[config.mk]
export PLATFORM = ihp-sg13g2
export DESIGN_NAME = program_sequencer_flat
export DESIGN_NICKNAME = d
export VERILOG_FILES = /design/src/rtl/program_sequencer_pkg.sv /design/src/rtl/program_sequencer_if.sv /design/src/rtl/program_sequencer_return_stack.sv /design/src/rtl/program_sequencer.sv /design/src/flat_wrapper.sv
export SDC_FILE = /design/constraint.sdc
export NUM_CORES = 1
export LEC_CHECK = 0
export BUFFER_PORTS_ARGS = -buffer_cell sg13g2_buf_2
export CELL_PAD_IN_SITES_DETAIL_PLACEMENT = 2
export CELL_PAD_IN_SITES_GLOBAL_PLACEMENT = 2
export CORE_MARGIN = 20
export CORE_UTILIZATION = 39
export CTS_CLUSTER_DIAMETER = 150
export CTS_CLUSTER_SIZE = 5
export DETAILED_ROUTE_END_ITERATION = 12
export PLACE_DENSITY = 0.8
export SETUP_SLACK_MARGIN = 0.5
export SLEW_MARGIN = 10
export SYNTH_ARGS = -nofsm -noshare
export SYNTH_HDL_FRONTEND = slang
export SYNTH_SLANG_ARGS = --single-unit
[constraint.sdc]
create_clock -name clk -period 1.52 [get_ports clk]
set_input_delay 0.304 -clock clk [delete_from_list [all_inputs] [get_ports clk]]
set_output_delay 0.304 -clock clk [all_outputs]
set_load 0.005 [all_outputs]
[src/rtl/program_sequencer_pkg.sv]
// Purpose : shared types for the program sequencer (operation encoding).
// Latency : n/a (types only).
// Backpressure: n/a.
//
// seq_op_e is the operation the instruction decoder hands the sequencer each
// cycle. Encodings 6 and 7 are deliberately left undefined; the sequencer
// treats them exactly like NOP so a corrupted decode cannot move the pc.
package seq_pkg;

    typedef enum logic [2:0] {
        NOP  = 3'd0,
        INC  = 3'd1,
        SKIP = 3'd2,
        JUMP = 3'd3,
        CALL = 3'd4,
        RET  = 3'd5
    } seq_op_e;

    // Width needed to count 0..depth inclusive (stack level).
    function automatic int level_width(input int depth);
        return $clog2(depth + 1);
    endfunction

endpackage

[src/rtl/program_sequencer_if.sv]
// Purpose : decoder <-> sequencer connection bundle.
// Latency : n/a (wires only).
// Backpressure: none; en is the only throttle, held low to freeze the sequencer.
//
// Signals:
//   en        decoder -> seq   advance enable
//   op        decoder -> seq   operation (seq_op_e encoding)
//   target    decoder -> seq   JUMP/CALL destination
//   clr_err   decoder -> seq   clear sticky error flags
//   pc        seq -> memory    current program address
//   top       seq -> decoder   return address at top of stack (0 when empty)
//   level     seq -> decoder   number of valid stack entries
//   overflow  seq -> decoder   sticky: CALL with full stack
//   underflow seq -> decoder   sticky: RET with empty stack
interface program_sequencer_if
    import seq_pkg::*;
#(
    parameter int ADDR_W      = 8,
    parameter int STACK_DEPTH = 4
);
    localparam int LVL_W = level_width(STACK_DEPTH);

    logic              en;
    logic [2:0]        op;
    logic [ADDR_W-1:0] target;
    logic              clr_err;
    logic [ADDR_W-1:0] pc;
    logic [ADDR_W-1:0] top;
    logic [LVL_W-1:0]  level;
    logic              overflow;
    logic              underflow;

    // Decoder side.
    modport master (
        output en, op, target, clr_err,
        input  pc, top, level, overflow, underflow
    );

    // Sequencer side.
    modport slave (
        input  en, op, target, clr_err,
        output pc, top, level, overflow, underflow
    );

endinterface

[src/rtl/program_sequencer_return_stack.sv]
// Purpose : register-array LIFO holding subroutine return addresses.
// Latency : push/pop take effect on the falling edge; o_top/o_level follow immediately after it.
// Backpressure: none; push when full and pop when empty are silently dropped.
//
// Ports:
//   i_clk, i_rst      falling-edge clock, async active-high reset
//   i_push, i_din     write i_din as the new top entry
//   i_pop             discard the top entry
//   o_top             top entry, 0 when empty
//   o_level           number of valid entries
//   o_full, o_empty   level == STACK_DEPTH / level == 0
module return_stack
    import seq_pkg::*;
#(
    parameter int ADDR_W      = 8,
    parameter int STACK_DEPTH = 4,
    localparam int LVL_W      = level_width(STACK_DEPTH)
) (
    input  logic              i_clk,
    input  logic              i_rst,
    input  logic              i_push,
    input  logic              i_pop,
    input  logic [ADDR_W-1:0] i_din,
    output logic [ADDR_W-1:0] o_top,
    output logic [LVL_W-1:0]  o_level,
    output logic              o_full,
    output logic              o_empty
);

    logic [ADDR_W-1:0] r_mem [STACK_DEPTH];
    logic [LVL_W-1:0]  r_level;
    logic              w_full;
    logic              w_empty;
    logic              w_do_push;
    logic              w_do_pop;
    logic [ADDR_W-1:0] w_top;

    assign w_full    = (r_level == LVL_W'(STACK_DEPTH));
    assign w_empty   = (r_level == '0);
    // The sequencer never asks for both at once; push is given priority anyway.
    assign w_do_push = i_push & ~w_full;
    assign w_do_pop  = i_pop & ~w_empty & ~i_push;

    always_ff @(negedge i_clk or posedge i_rst) begin
        if (i_rst) begin
            r_level <= '0;
        end else if (w_do_push) begin
            r_level <= r_level + LVL_W'(1);
        end else if (w_do_pop) begin
            r_level <= r_level - LVL_W'(1);
        end
    end

    // Entry storage needs no reset: anything at or above r_level is invalid,
    // and o_top is forced to 0 when the stack is empty.
    always_ff @(negedge i_clk) begin
        for (int i = 0; i < STACK_DEPTH; i++) begin
            if (w_do_push && (r_level == LVL_W'(i))) begin
                r_mem[i] <= i_din;
            end
        end
    end

    // Top of stack is entry level-1; a compare per slot avoids indexing the
    // array with a counter that is one bit wider than the array needs.
    always_comb begin
        w_top = '0;
        for (int i = 0; i < STACK_DEPTH; i++) begin
            if (r_level == LVL_W'(i + 1)) begin
                w_top = r_mem[i];
            end
        end
    end

    assign o_top   = w_top;
    assign o_level = r_level;
    assign o_full  = w_full;
    assign o_empty = w_empty;

endmodule

[src/rtl/program_sequencer.sv]
// Purpose : instruction-address generator with increment/skip/jump/call/return.
// Latency : one falling edge from op sampled to pc/top/level/flags updated.
// Backpressure: none; bus.en low freezes every piece of state, including error clearing.
//
// Ports:
//   clk   falling-edge clock
//   rst   asynchronous active-high reset (pc <= RESET_ADDR, stack emptied, flags cleared)
//   bus   program_sequencer_if.slave: en/op/target/clr_err in, pc/top/level/overflow/underflow out
//
// Build option: define SEQ_TRAP_EN to redirect an overflowing CALL or an
// underflowing RET to TRAP_ADDR. Without it, TRAP_ADDR has no effect.
module program_sequencer
    import seq_pkg::*;
#(
    parameter int                ADDR_W      = 8,
    parameter int                STACK_DEPTH = 4,
    parameter logic [ADDR_W-1:0] RESET_ADDR  = '0,
    parameter logic [ADDR_W-1:0] TRAP_ADDR   = '1
) (
    input  logic               clk,
    input  logic               rst,
    program_sequencer_if.slave bus
);

    localparam int LVL_W = level_width(STACK_DEPTH);

`ifdef SEQ_TRAP_EN
    localparam bit TRAP_EN = 1'b1;
`else
    localparam bit TRAP_EN = 1'b0;
`endif

    logic [ADDR_W-1:0] r_pc;
    logic              r_ovf;
    logic              r_unf;

    logic [ADDR_W-1:0] w_pc_nxt;
    logic [ADDR_W-1:0] w_pc_plus1;
    logic [ADDR_W-1:0] w_pc_plus2;
    logic              w_push;
    logic              w_pop;
    logic              w_ovf_set;
    logic              w_unf_set;
    logic [ADDR_W-1:0] w_top;
    logic [LVL_W-1:0]  w_level;
    logic              w_full;
    logic              w_empty;

    // Natural wrap of the ADDR_W-bit adders gives the modulo arithmetic:
    // all-ones +1 -> 0, all-ones +2 -> 1, and a CALL at all-ones pushes 0.
    assign w_pc_plus1 = r_pc + ADDR_W'(1);
    assign w_pc_plus2 = r_pc + ADDR_W'(2);

    return_stack #(
        .ADDR_W      (ADDR_W),
        .STACK_DEPTH (STACK_DEPTH)
    ) u_stack (
        .i_clk   (clk),
        .i_rst   (rst),
        .i_push  (w_push),
        .i_pop   (w_pop),
        .i_din   (w_pc_plus1),
        .o_top   (w_top),
        .o_level (w_level),
        .o_full  (w_full),
        .o_empty (w_empty)
    );

    // Op decode. Every stack and flag request is gated by en here, so the
    // stack and the pc register always move together.
    always_comb begin
        w_pc_nxt  = r_pc;
        w_push    = 1'b0;
        w_pop     = 1'b0;
        w_ovf_set = 1'b0;
        w_unf_set = 1'b0;
        if (bus.en) begin
            case (bus.op)
                INC:  w_pc_nxt = w_pc_plus1;
                SKIP: w_pc_nxt = w_pc_plus2;
                JUMP: w_pc_nxt = bus.target;
                CALL: begin
                    if (w_full) begin
                        w_ovf_set = 1'b1;
                        w_pc_nxt  = TRAP_EN ? TRAP_ADDR : bus.target;
                    end else begin
                        w_push    = 1'b1;
                        w_pc_nxt  = bus.target;
                    end
                end
                RET: begin
                    if (w_empty) begin
                        w_unf_set = 1'b1;
                        w_pc_nxt  = TRAP_EN ? TRAP_ADDR : w_pc_plus1;
                    end else begin
                        w_pop     = 1'b1;
                        w_pc_nxt  = w_top;
                    end
                end
                default: w_pc_nxt = r_pc;   // NOP and encodings 6/7
            endcase
        end
    end

    // pc and sticky flags. A new error on the same edge as clr_err wins
    // over the clear; successful ops never touch the flags.
    always_ff @(negedge clk or posedge rst) begin
        if (rst) begin
            r_pc  <= RESET_ADDR;
            r_ovf <= 1'b0;
            r_unf <= 1'b0;
        end else if (bus.en) begin
            r_pc  <= w_pc_nxt;
            r_ovf <= w_ovf_set | (r_ovf & ~bus.clr_err);
            r_unf <= w_unf_set | (r_unf & ~bus.clr_err);
        end
    end

    assign bus.pc        = r_pc;
    assign bus.top       = w_top;
    assign bus.level     = w_level;
    assign bus.overflow  = r_ovf;
    assign bus.underflow = r_unf;

endmodule
[src/flat_wrapper.sv]
// flat-port wrapper written by rule: the top's interface ports become plain ports
module program_sequencer_flat import seq_pkg::*;
#(
    parameter int                ADDR_W      = 8,
    parameter int                STACK_DEPTH = 4,
    parameter logic [ADDR_W-1:0] RESET_ADDR  = '0,
    parameter logic [ADDR_W-1:0] TRAP_ADDR   = '1
)
  (clk, rst, bus_en, bus_op, bus_target, bus_clr_err, bus_pc, bus_top, bus_level, bus_overflow, bus_underflow);
  program_sequencer_if #(.ADDR_W(ADDR_W), .STACK_DEPTH(STACK_DEPTH)) bus_i ();
  input  logic clk;
  input  logic rst;
  input wire logic [$bits(bus_i.en)-1:0] bus_en;
  input wire logic [$bits(bus_i.op)-1:0] bus_op;
  input wire logic [$bits(bus_i.target)-1:0] bus_target;
  input wire logic [$bits(bus_i.clr_err)-1:0] bus_clr_err;
  output wire logic [$bits(bus_i.pc)-1:0] bus_pc;
  output wire logic [$bits(bus_i.top)-1:0] bus_top;
  output wire logic [$bits(bus_i.level)-1:0] bus_level;
  output wire logic [$bits(bus_i.overflow)-1:0] bus_overflow;
  output wire logic [$bits(bus_i.underflow)-1:0] bus_underflow;
  assign bus_i.en = bus_en;
  assign bus_i.op = bus_op;
  assign bus_i.target = bus_target;
  assign bus_i.clr_err = bus_clr_err;
  assign bus_pc = bus_i.pc;
  assign bus_top = bus_i.top;
  assign bus_level = bus_i.level;
  assign bus_overflow = bus_i.overflow;
  assign bus_underflow = bus_i.underflow;
  program_sequencer #(.ADDR_W(ADDR_W), .STACK_DEPTH(STACK_DEPTH), .RESET_ADDR(RESET_ADDR), .TRAP_ADDR(TRAP_ADDR)) u_core (.clk(clk), .rst(rst), .bus(bus_i));
endmodule
==> results of run 1 <==
[cells in the mapped netlist, drive strengths merged, types with 8 or more instances]
| cell type | n | area, sq um |
|---|---|---|
| a21oi | 31 | 303.0 |
| a22oi | 17 | 184.4 |
| nand2b | 10 | 90.72 |
| inv | 15 | 81.65 |
| dfrbpq | 45 | 2204 |
| buf | 18 | 254.0 |
| a21o | 8 | 101.6 |
| nor2 | 35 | 264.9 |
| nand2 | 28 | 203.2 |
| o21ai | 24 | 217.7 |
| mux2 | 12 | 217.7 |
[logic make-up after synthesis]
group                  count (synthesis)
AO/OA/AOI/OAI                         87
multiplexers                          12
buffers and inverters                 33
AND/OR/NAND/NOR                      111
other                                  1
XOR/XNOR                              13
flip-flops                            45
[metrics by stage]
stage	hold slack, ns	utilization (%)	cell area [sq um]	TNS (ns)	cells
floorplan	0.2623	-	5274	-15.73	333
global placement	0.2760	54.63	6439	-21.38	476
detailed placement	0.2814	54.63	6439	-24.47	476
==> impl_metrics.csv, run 1 <==
group,metric,value,unit
outcome,outcome,"stopped before the end",
outcome,failing_step,"clock tree synthesis (4_1_cts)",
outcome,flow.first_error,"[ERROR DPL-0033] detailed placement checks failed during check placement.",
clock_network,postCtsHoldBufs,0,
logic_synthesis,synth.yosys.warnings,1,
placement,dp.final_hpwl,11.44,mm
clock_network,clock-root-buffer,"buf_4",
floorplanning,starting_density_of_the_core,41.29,%
logic_synthesis,post_synth_mux_area_share,4.475,%
logic_synthesis,synth_area,4866,sq um
placement,port_buffers,35,
logic_synthesis,synth-compound-area-share,18.67,%
clock_network,clkSinkCount,45,
clock_network,number_of_gates_resized_after_cts,102,
logic_synthesis,dominant_combinational_cell_family_by_area_after_synthesis,"simple AND/OR/NAND/NOR gates",
clock_network,num_cts_buffers,9,
clock_network,cts_h_tree_depth,3,
floorplanning,die_w,151.7,microns
clock_network,cts-root-to-sink-buffers,2,
logic_synthesis,avgSynthCellArea,16.11,sq um
logic_synthesis,syn-instance-count,302,
logic_synthesis,seq_area_frac_synth,45.31,%
clock_network,postCtsSetupRepairBufs,60,
floorplanning,floorplan.rows,28,
logic_synthesis,synth.ff_latch_count,45,
logic_synthesis,post_synth_xor_area_fraction,3.878,%
logic_synthesis,post_synth_and_or_nand_nor_area_fraction,20.62,%
floorplanning,io_count,36,
logic_synthesis,synthFlopType,"dfrbpq_1",
placement,place_congestion,0.5007,
placement,dp_slack,-0.5749,ns
floorplanning,fp.dieH,151.7,microns
logic_synthesis,synthDistinctLibCells,32,
==> run 2: changes to the inputs <==
--- a/config.mk
+++ b/config.mk
@@ -6,15 +6,10 @@
 export NUM_CORES = 1
 export LEC_CHECK = 0
 export BUFFER_PORTS_ARGS = -buffer_cell sg13g2_buf_2
-export CELL_PAD_IN_SITES_DETAIL_PLACEMENT = 2
-export CELL_PAD_IN_SITES_GLOBAL_PLACEMENT = 2
 export CORE_MARGIN = 20
-export CORE_UTILIZATION = 39
-export CTS_CLUSTER_DIAMETER = 150
-export CTS_CLUSTER_SIZE = 5
+export CORE_UTILIZATION = 40
 export DETAILED_ROUTE_END_ITERATION = 12
-export PLACE_DENSITY = 0.8
-export SETUP_SLACK_MARGIN = 0.5
+export PLACE_DENSITY_LB_ADDON = 0.15
 export SLEW_MARGIN = 10
 export SYNTH_ARGS = -nofsm -noshare
 export SYNTH_HDL_FRONTEND = slang
==> impl_metrics.csv, run 2 <==
group,metric,value,unit
outcome,outcome,"finished with violations",
outcome,failed_checks,"setup timing",
placement,port_buffers,35,
final_layout,largest_register_ffs,32,
floorplanning,floorplan.rows,28,
final_layout,layout.cells.most_common,"buf_1",
global_routing,grt_overflow_total,0,
timing,slew_limit_headroom,85.47,%
timing,finalWorstSetupSlack,-0.6446,ns
timing,fin_hold_ws,0.3429,ns
timing,maxSlewViolCount,0,
placement,dp.final_hpwl,8.948,mm
final_layout,commonest_non_fill_non_tap_cells_in_the_layout,"107 x buf_1, 59 x inv_1, 49 x buf_2, 36 x dfrbpq_1, 33 x buf_8",
clock_network,postCtsHoldBufs,0,
clock_network,num_cts_buffers,9,
clock_network,clock-root-buffer,"buf_4",
floorplanning,nWellTaps,0,
global_routing,first_global_vias,3086,
worst_hold_path,worst_hold_path.num_cells,3,
logic_synthesis,synth_area,4866,sq um
setup_path,cp.arrival,1.86,ns
placement,place_congestion,0.4867,
final_layout,fin_cells,570,
detailed_routing,final_antenna_net_count,0,
power_and_ir_drop,power_per_cell_area,668.6,nW/um^2
power_and_ir_drop,design_power_total,0.005256,W
timing,tightest_slew,0.3644,ns
clock_network,clkSinkCount,45,
clock_network,clk-insertion-delay-late,0.24,ns
floorplanning,design.die.area,22590,sq um
timing,setup_viol,65,
detailed_routing,dr.pass1.iters,4,
setup_path,crit_fanout,3,
power_and_ir_drop,worst_ir_drop_vdd,9.229,mV
detailed_routing,wire_per_inst,22.17,microns
final_layout,final_core_util,67.58,%
setup_path,worst-setup-path-type,"flop to primary output",
placement,numPlacedInstances,472,
floorplanning,io_count,36,
clock_network,cts-root-to-sink-buffers,2,
logic_synthesis,yosys.cell_count.top_type,"dfrbpq_1",
final_layout,num_antenna_cells,0,
setup_path,rr_worst_depth,10,
timing,fanout_violations,0,
clock_network,clk_pin_slew,0.03,ns
final_layout,layout-drive-gt1-share,30.88,%
floorplanning,starting_density_of_the_core,41.83,%
timing,timing.clock.skew,0.01743,ns
worst_hold_path,hold_path.class,"flop to flop",
logic_synthesis,seq_area_frac_synth,45.31,%
logic_synthesis,yosys-top-cells-area,"dfrbpq_1 45%, a21oi_1 5.0%, nor2_1 4.8%, mux2_1 4.5%, o21ai_1 4.5%",
detailed_routing,drt_iter0_drc,212,
flow_run,max-cap-violations,0,
clock_network,cts_h_tree_depth,3,
global_routing,grt_util_all_layers,7.633,%
logic_synthesis,synth_commonest_cells,"45 x dfrbpq_1, 32 x nor2_1, 28 x nand2_1",
detailed_routing,finalWirelength,12.64,mm
floorplanning,fp.dieH,150.3,microns
timing,report.final.hold_viol_count,0,
logic_synthesis,synth.ff_latch_count,45,
setup_path,worst_ep_required_time,1.22,ns
logic_synthesis,synth.largest_area_cell,"dfrbpq_1",
logic_synthesis,synth.yosys.warnings,1,
final_layout,largest_register,"u_core.u_stack.r_mem",
final_layout,areaGrowthSynthToFinish,61.56,%
detailed_routing,route.vias.total,3058,
global_routing,grt_first_pass_wirelength,19.13,mm
detailed_routing,drc,0,
clock_network,tritoncts,"done",
floorplanning,die_w,150.3,microns
global_routing,grt_start_max_net_pins,9,
logic_synthesis,synthFlopType,"dfrbpq_1",
final_layout,layout.nets,584,
global_routing,initial_antenna_violation_count,0,
detailed_routing,avgViaCountPerCell,5.365,
logic_synthesis,synth_largest_type_area_fraction,45.31,%
timing,rsz_0062_raised_after_global_routing,"true",
logic_synthesis,synthDistinctLibCells,32,
setup_path,end_kind,"primary output",
logic_synthesis,syn-instance-count,302,
setup_path,startpoint_type,"flop",
floorplanning,core,11630,sq um
logic_synthesis,avgSynthCellArea,16.11,sq um
power_and_ir_drop,p_leak,299.9,nW
## run 2: timing repair
| item | in CTS | in global routing |
|---|---|---|
| resized for setup | 92 | 28 |
| endpoints found under the setup margin | 66 | 66 |
| setup buffers | 26 | 19 |
| pin swaps | 24 | 24 |
## run 2: metal layers
| layer | track usage, % | wire length [microns] |
|---|---|---|
| Metal3 | 11.82 | 5138 |
| Metal5 | 0 | 0 |
| Metal4 | 0.2078 | 527 |
| Metal2 | 19.43 | 6970 |
## run 2: final timing paths
| kind | startpoint | endpoint | slack (ns) |
|---|---|---|---|
| setup / recovery | u_core.u_stack.o_level[2]$_DFFE_NP0P_ | bus_top[5] | -0.64 |
| hold / removal | u_core.u_stack.r_mem[0][1]$_DFFE_NP_ | u_core.u_stack.r_mem[0][1]$_DFFE_NP_ | 0.34 |
| setup reg to reg | u_core.u_stack.o_level[1]$_DFFE_NP0P_ | u_core.bus.pc[6]$_DFFE_NP0P_ | -0.11 |
| hold reg to reg | u_core.u_stack.r_mem[0][1]$_DFFE_NP_ | u_core.u_stack.r_mem[0][1]$_DFFE_NP_ | 0.34 |
| max in group asynchronous | rst | u_core.bus.pc[7]$_DFFE_NP0P_ | 0.31 |
| min in group asynchronous | rst | u_core.u_stack.o_level[1]$_DFFE_NP0P_ | 1.16 |
## run 2: critical path, stage by stage (launching register included)
cell and delay [ns]:
dfrbpq_2 0.20, buf_1 0.09, buf_8 0.08, nor2b_2 0.13, a22oi_1 0.08, mux2_2 0.18
inv_2 0.03, buf_2 0.07
## run 2: logic make-up (layout without fill, tap and decap cells)
kind of cell / Yosys count / count (layout) / share of synthesized area, %
multiplexers: 12 / 12 / 4.475
AND/OR/NAND/NOR: 111 / 111 / 20.62
other: 1 / 32 / 0.1492
buffers and inverters: 33 / 270 / 6.899
XOR/XNOR: 13 / 13 / 3.878
AO/OA/AOI/OAI: 87 / 87 / 18.67
flip-flops: 45 / 45 / 45.31
## run 2: layout make-up
type / instances / area [sq um]
multi-input combinational: 223 / 2544
clock inverter: 48 / 261.3
clock buffer: 9 / 130.6
timing repair buffer: 199 / 2391
inverter: 14 / 81.65
fill: 593 / 3772
sequential: 45 / 2221
tie: 32 / 232.2
## run 2: where the power goes
group	total (W)	internal, W	switching (W)
registers	0.00245	0.00229	0.000163
clock network	0.000769	0.000317	0.000452
logic	0.00204	0.00103	0.00101
## run 2: metrics by stage
step                      TNS (ns)  cell area [sq um]  worst slack, ns
after floorplan             -15.74               5233          -0.4158
after global placement      -21.55               6376          -0.4875
after detailed placement    -23.18               6376          -0.5424
after CTS                   -13.28               7513          -0.6215
after global routing        -17.18               7862          -0.7038
final                       -15.54               7862          -0.6446
Note: power is estimated with default switching activity, not from simulation.
==> run 3: changes to the inputs <==
--- a/config.mk
+++ b/config.mk
@@ -7,9 +7,9 @@
 export LEC_CHECK = 0
 export BUFFER_PORTS_ARGS = -buffer_cell sg13g2_buf_2
 export CORE_MARGIN = 20
-export CORE_UTILIZATION = 40
+export CORE_UTILIZATION = 30
 export DETAILED_ROUTE_END_ITERATION = 12
-export PLACE_DENSITY_LB_ADDON = 0.15
+export PLACE_DENSITY = 0.44
 export SLEW_MARGIN = 10
 export SYNTH_ARGS = -nofsm -noshare
 export SYNTH_HDL_FRONTEND = slang
==> constraint.sdc (replaced) <==
create_clock -name clk -period 2.4 [get_ports clk]
set_input_delay 0.48 -clock clk [delete_from_list [all_inputs] [get_ports clk]]
set_output_delay 0.48 -clock clk [all_outputs]
set_load 0.005 [all_outputs]
==> impl_metrics.csv, run 3 (same netlist as run 2, synthesis figures left out) <==
group,metric,value,unit
global_routing,grt_util_all_layers,6.083,%
floorplanning,fp.dieH,167.4,microns
setup_path,worst_ep_required_time,1.92,ns
floorplanning,starting_density_of_the_core,31.63,%
power_and_ir_drop,power_per_cell_area,448.5,nW/um^2
final_layout,areaGrowthSynthToFinish,49.18,%
final_layout,postLayoutCellArea,7259,sq um
timing,fanout_violations,0,
timing,timing.clock.skew,0.009170,ns
setup_path,critical_path.reg2reg.startpoint,"u_core.u_stack.o_level[1]$_DFFE_NP0P_",
global_routing,first_global_vias,2979,
setup_path,crit_fanout,6,
global_routing,initial_antenna_violation_count,0,
clock_network,cts_h_tree_depth,3,
detailed_routing,drt_iter0_drc,110,
floorplanning,design.die.area,28010,sq um
timing,rsz_0062_raised_after_global_routing,"true",
setup_path,r2r_end,"u_core.bus.pc[0]$_DFFE_NP0P_",
timing,finalWorstSetupSlack,-0.3446,ns
placement,dp.final_hpwl,8.962,mm
worst_hold_path,hold_path.class,"flop to flop",
clock_network,postCtsHoldBufs,0,
setup_path,crit_path_end,"bus_top[7]",
timing,fin_hold_ws,0.2809,ns
setup_path,worst-setup-path-type,"flop to primary output",
global_routing,grt_overflow_total,0,
clock_network,cts-root-to-sink-buffers,2,
detailed_routing,route.vias.total,2892,
power_and_ir_drop,p_leak,535.0,nW
floorplanning,nWellTaps,0,
setup_path,reg2reg_setup_slack,-0.20,ns
timing,maxSlewViolCount,0,
detailed_routing,wire_per_inst,21.99,microns
global_routing,grt_start_max_net_pins,9,
outcome,failed_checks,"setup timing",
placement,place_congestion,0.4805,
timing,tightest_slew,0.3257,ns
final_layout,layout.cells.most_common,"buf_1",
detailed_routing,drc,0,
clock_network,clk_pin_slew,0.03,ns
floorplanning,floorplan.rows,32,
placement,dp_slack,-0.2613,ns
final_layout,largest_register,"u_core.u_stack.r_mem",
final_layout,layout-drive-gt1-share,20.43,%
clock_network,clk-insertion-delay-late,0.23,ns
power_and_ir_drop,worst_ir_drop_vdd,10.68,mV
clock_network,clock-root-buffer,"buf_4",
detailed_routing,finalWirelength,12.38,mm
final_layout,num_antenna_cells,0,
setup_path,startpoint_type,"flop",
placement,placement.cell_area,6067,sq um
detailed_routing,avgViaCountPerCell,5.137,
timing,report.final.hold_viol_count,0,
power_and_ir_drop,design_power_total,0.003256,W
setup_path,end_kind,"primary output",
timing,setup_viol,10,
placement,port_buffers,35,
clock_network,tritoncts,"done",
floorplanning,die_w,167.4,microns
detailed_routing,final_antenna_net_count,0,
outcome,outcome,"finished with violations",
detailed_routing,dr.pass1.iters,4,
setup_path,rr_worst_depth,33,
floorplanning,io_count,36,
final_layout,filler_cell_count,1016,
flow_run,max-cap-violations,0,
clock_network,clkSinkCount,45,
detailed_routing,routedLengthmetal2,6.545,mm
final_layout,commonest_non_fill_non_tap_cells_in_the_layout,"116 x buf_1, 62 x inv_1, 52 x buf_2, 42 x dfrbpq_1, 32 x tiehi",
final_layout,layout.nets,577,
setup_path,cp.arrival,2.26,ns
detailed_routing,metal3_wirelength,5.571,mm
floorplanning,core,15390,sq um
detailed_routing,metal4_length,264,microns
final_layout,largest_register_ffs,32,
timing,slew_limit_headroom,87.01,%
clock_network,num_cts_buffers,9,
global_routing,grt_first_pass_wirelength,18.99,mm
setup_path,worstSetupStartpoint,"u_core.u_stack.o_level[2]$_DFFE_NP0P_",
## run 3: area by class of cell
| class | count | area (sq um) | share of cell area (%) |
|---|---|---|---|
| timing repair buffer | 192 | 1961 | 27.02 |
| sequential | 45 | 2210 | 30.44 |
| clock buffer | 9 | 130.6 | 1.800 |
| clock inverter | 48 | 261.3 | 3.599 |
| multi-input combinational | 223 | 2388 | 32.89 |
| inverter | 14 | 76.20 | 1.050 |
| tie | 32 | 232.2 | 3.199 |
## run 3: how the worst min path moves through the flow
stage,startpoint,endpoint,slack [ns],cells after the start
floorplan,u_core.u_stack.r_mem[0][0]$_DFFE_NP_,u_core.u_stack.r_mem[0][0]$_DFFE_NP_,0.26,2
global placement,u_core.u_stack.r_mem[0][2]$_DFFE_NP_,u_core.u_stack.r_mem[0][2]$_DFFE_NP_,0.27,2
detailed placement,u_core.bus.underflow$_DFFE_NP0P_,u_core.bus.underflow$_DFFE_NP0P_,0.28,2
CTS,u_core.bus.underflow$_DFFE_NP0P_,u_core.bus.underflow$_DFFE_NP0P_,0.28,2
global route,u_core.u_stack.r_mem[0][7]$_DFFE_NP_,u_core.u_stack.r_mem[0][7]$_DFFE_NP_,0.30,2
finish,u_core.bus.underflow$_DFFE_NP0P_,u_core.bus.underflow$_DFFE_NP0P_,0.28,2
## run 3: layer usage
layer / GRT usage (%) / vias to the layer above / part of all wire [%]
Metal5: 0 / - / 0
Metal4: 0 / 0 / 2.1
Metal3: 10.15 / 48 / 45
Metal2: 14.69 / 1262 / 53
Metal1: - / 1582 / -
## run 3: critical path, stage by stage (launching register included)
cell and delay [ns]:
dfrbpq_2 0.19, buf_2 0.08, nor2b_2 0.12, buf_1 0.10
a22oi_1 0.05, o21ai_1 0.16, buf_2 0.13
## run 3: what timing repair did
action,4_1_cts,5_1_grt
setup buffers,51,23
endpoints found under the setup margin,13,24
cloned,0,0
pin swaps,14,17
gates resized for setup,27,24
## run 3: through the flow
step / setup TNS (ns) / cells / utilization (%)
6_report: -2.632 / 563 / 47.18
5_1_grt: -3.971 / 563 / 47.18
4_1_cts: -2.553 / 549 / 45.51
3_5_place_dp: -9.763 / 443 / 39.43
3_3_place_gp: -9.318 / 443 / 39.43
2_1_floorplan: -3.322 / 333 / -
## run 3: power by group
group	total (W)	internal (W)	switching (W)
logic	0.00119	0.000623	0.000568
clock network	0.000485	0.000200	0.000284
registers	0.00158	0.00144	0.000136
total	0.00326	0.00227	0.000989
==> run 4: changes to the inputs <==
--- a/config.mk
+++ b/config.mk
@@ -13,4 +13,5 @@
 export SLEW_MARGIN = 10
 export SYNTH_ARGS = -nofsm -noshare
 export SYNTH_HDL_FRONTEND = slang
+export SYNTH_HIERARCHICAL = 1
 export SYNTH_SLANG_ARGS = --single-unit
==> impl_metrics.csv, run 4 <==
group,metric,value,unit
outcome,outcome,"finished with violations",
outcome,failed_checks,"setup timing",
setup_path,critical-path-top-delay-family,"buffers and inverters",
global_routing,grt_first_pass_wirelength,20.14,mm
logic_synthesis,avgSynthCellArea,17.02,sq um
clock_network,cts-root-to-sink-buffers,2,
clock_network,postCtsHoldBufs,0,
flow_run,max-cap-violations,0,
placement,dp.final_hpwl,9.389,mm
clock_network,clk_pin_slew,0.03,ns
final_layout,layout.cells.most_common,"buf_1",
floorplanning,design.die.area,29280,sq um
timing,rsz_0062_raised_after_global_routing,"true",
clock_network,num_cts_buffers,9,
power_and_ir_drop,power_per_cell_area,326.9,nW/um^2
final_layout,final_core_util,47.46,%
detailed_routing,finalWirelength,13.36,mm
global_routing,grt_start_max_net_pins,9,
floorplanning,nWellTaps,0,
detailed_routing,final_antenna_net_count,0,
logic_synthesis,synth_area,5158,sq um
final_layout,areaGrowthSynthToFinish,49.84,%
setup_path,cp.arrival,2.31,ns
timing,fin_hold_ws,0.2901,ns
logic_synthesis,synth_commonest_cells,"45 x dfrbpq_1, 41 x mux2_1, 22 x nand2_1",
logic_synthesis,yosys.cell_count.top_type,"dfrbpq_1",
floorplanning,core,16290,sq um
logic_synthesis,synthFlopType,"dfrbpq_1",
power_and_ir_drop,p_leak,580.0,nW
clock_network,clkSinkCount,45,
placement,port_buffers,35,
worst_hold_path,hold_path.class,"flop to flop",
timing,slew_limit_headroom,86.99,%
clock_network,cts_h_tree_depth,3,
floorplanning,floorplan.rows,33,
setup_path,worst_ep_required_time,1.92,ns
timing,report.final.hold_viol_count,0,
timing,maxSlewViolCount,0,
setup_path,critical_path.max_stage_delay,0.19,ns
setup_path,end_kind,"primary output",
logic_synthesis,synth_largest_type_area_fraction,42.74,%
logic_synthesis,synth.yosys.warnings,5,
clock_network,clk-insertion-delay-late,0.23,ns
clock_network,tritoncts,"done",
detailed_routing,route.vias.total,2988,
setup_path,timing.critical_path.cells,"buf_1 > nor2b_2 > a22oi_1 > o21ai_1 > buf_2 > buf_2",
floorplanning,die_w,171.1,microns
detailed_routing,drc,0,
final_layout,largest_register,"u_core/u_stack/r_mem",
final_layout,layout-drive-gt1-share,20.77,%
timing,tightest_slew,0.3263,ns
setup_path,startpoint_type,"flop",
global_routing,first_global_vias,3076,
global_routing,initial_antenna_violation_count,0,
global_routing,grt_util_all_layers,6.158,%
detailed_routing,drt_iter0_drc,106,
floorplanning,starting_density_of_the_core,31.67,%
placement,place_congestion,0.4953,
setup_path,cp_num_buf_inv,3,
logic_synthesis,synthDistinctLibCells,35,
setup_path,crit_fanout,4,
logic_synthesis,synth.ff_latch_count,45,
final_layout,filler_cell_count,1018,
final_layout,layout.nets,582,
logic_synthesis,seq_area_frac_synth,42.74,%
final_layout,commonest_non_fill_non_tap_cells_in_the_layout,"117 x buf_1, 67 x inv_1, 43 x buf_2, 42 x dfrbpq_1, 41 x mux2_1",
timing,fanout_violations,0,
global_routing,grt_overflow_total,0,
setup_path,cpMostUsedCell,"buf_2",
timing,timing.clock.skew,0.01231,ns
placement,dp_slack,-0.3940,ns
floorplanning,fp.dieH,171.1,microns
logic_synthesis,yosys-top-cells-area,"dfrbpq_1 43%, mux2_1 14%, o21ai_1 3.7%, a22oi_1 3.4%, buf_8 3.2%",
logic_synthesis,synth.largest_area_cell,"dfrbpq_1",
setup_path,worst-setup-path-type,"flop to primary output",
detailed_routing,wire_per_inst,23.51,microns
power_and_ir_drop,design_power_total,0.002526,W
logic_synthesis,syn-instance-count,303,
final_layout,largest_register_ffs,32,
clock_network,clock-root-buffer,"buf_4",
timing,finalWorstSetupSlack,-0.3903,ns
detailed_routing,avgViaCountPerCell,5.261,
setup_path,timing.critical_path.slowest_stage_cell,"dfrbpq_2",
timing,setup_viol,48,
final_layout,num_antenna_cells,0,
power_and_ir_drop,worst_ir_drop_vdd,3.183,mV
detailed_routing,dr.pass1.iters,6,
floorplanning,io_count,36,
[run 4: final timing paths]
path | startpoint | endpoint | slack, ns | cells after the start
worst max-delay path | u_core/u_stack/o_level[2]$_DFFE_NP0P_ | bus_top[4] | -0.39 | 6
worst min-delay path | u_core/bus.underflow$_DFFE_NP0P_ | u_core/bus.underflow$_DFFE_NP0P_ | 0.29 | 2
worst max register to register | u_core/u_stack/o_level[2]$_DFFE_NP0P_ | u_core/bus.pc[5]$_DFFE_NP0P_ | -0.34 | 32
worst min register to register | u_core/bus.underflow$_DFFE_NP0P_ | u_core/bus.underflow$_DFFE_NP0P_ | 0.29 | 2
max in group asynchronous | rst | u_core/bus.pc[1]$_DFFE_NP0P_ | 0.52 | 3
min in group asynchronous | rst | u_core/u_stack/o_level[0]$_DFFE_NP0P_ | 1.71 | 2
[run 4: cell type report]
cell class              instances  area [sq um]  share of cell area, %
clock buffers                   9         130.6                  1.690
clock inverters                48         261.3                  3.380
inverters                      19         103.4                  1.338
multi-input cells             220          2616                  33.85
flip-flops and latches         45          2210                  28.59
tie cells                      32         232.2                  3.005
repair buffers                195          2175                  28.15
[run 4: repair_timing]
item	CTS	global route
pin swaps	25	32
resized for setup	46	41
endpoints found under the setup margin	47	54
gates cloned	0	0
setup buffers	86	25
[run 4: worst register-to-register path, delay by kind of cell (launching register included)]
family,cells,stage delay [ns]
buf+inv,26,1.73
compound gates,5,0.52
flops,1,0.19
simple gates,1,0.15
[run 4: kinds of logic (layout without fill, tap and decap cells)]
group	Yosys count	after routing	synth area share, %
xor+xnor	10	10	2.814
mux	41	41	14.42
flops	45	45	42.74
compound gates	65	65	13.60
buf+inv	37	271	7.950
simple gates	104	104	18.33
other cells	1	32	0.1407
[run 4: report_power, final]
group / switching (W) / internal (W) / total, W
sequential: 0.0000811 / 0.00127 / 0.00135
clock: 0.000280 / 0.000201 / 0.000481
combinational: 0.000328 / 0.000363 / 0.000691
total: 0.000690 / 0.00184 / 0.00253
[run 4: metal layers]
metal,vias to the layer above,wire [microns],global-route usage (%)
Metal5,-,0,0
Metal2,1335,7086,14.93
Metal4,0,268,0.2355
Metal3,49,5999,10.04
Metal1,1604,-,-
[run 4: stage by stage]
stage	TNS, ns	cells	area (sq um)
2_1_floorplan	-8.486	334	5432
3_3_place_gp	-13.58	425	6033
3_5_place_dp	-14.03	425	6033
4_1_cts	-4.963	563	7403
5_1_grt	-8.856	568	7729
6_report	-6.299	568	7729
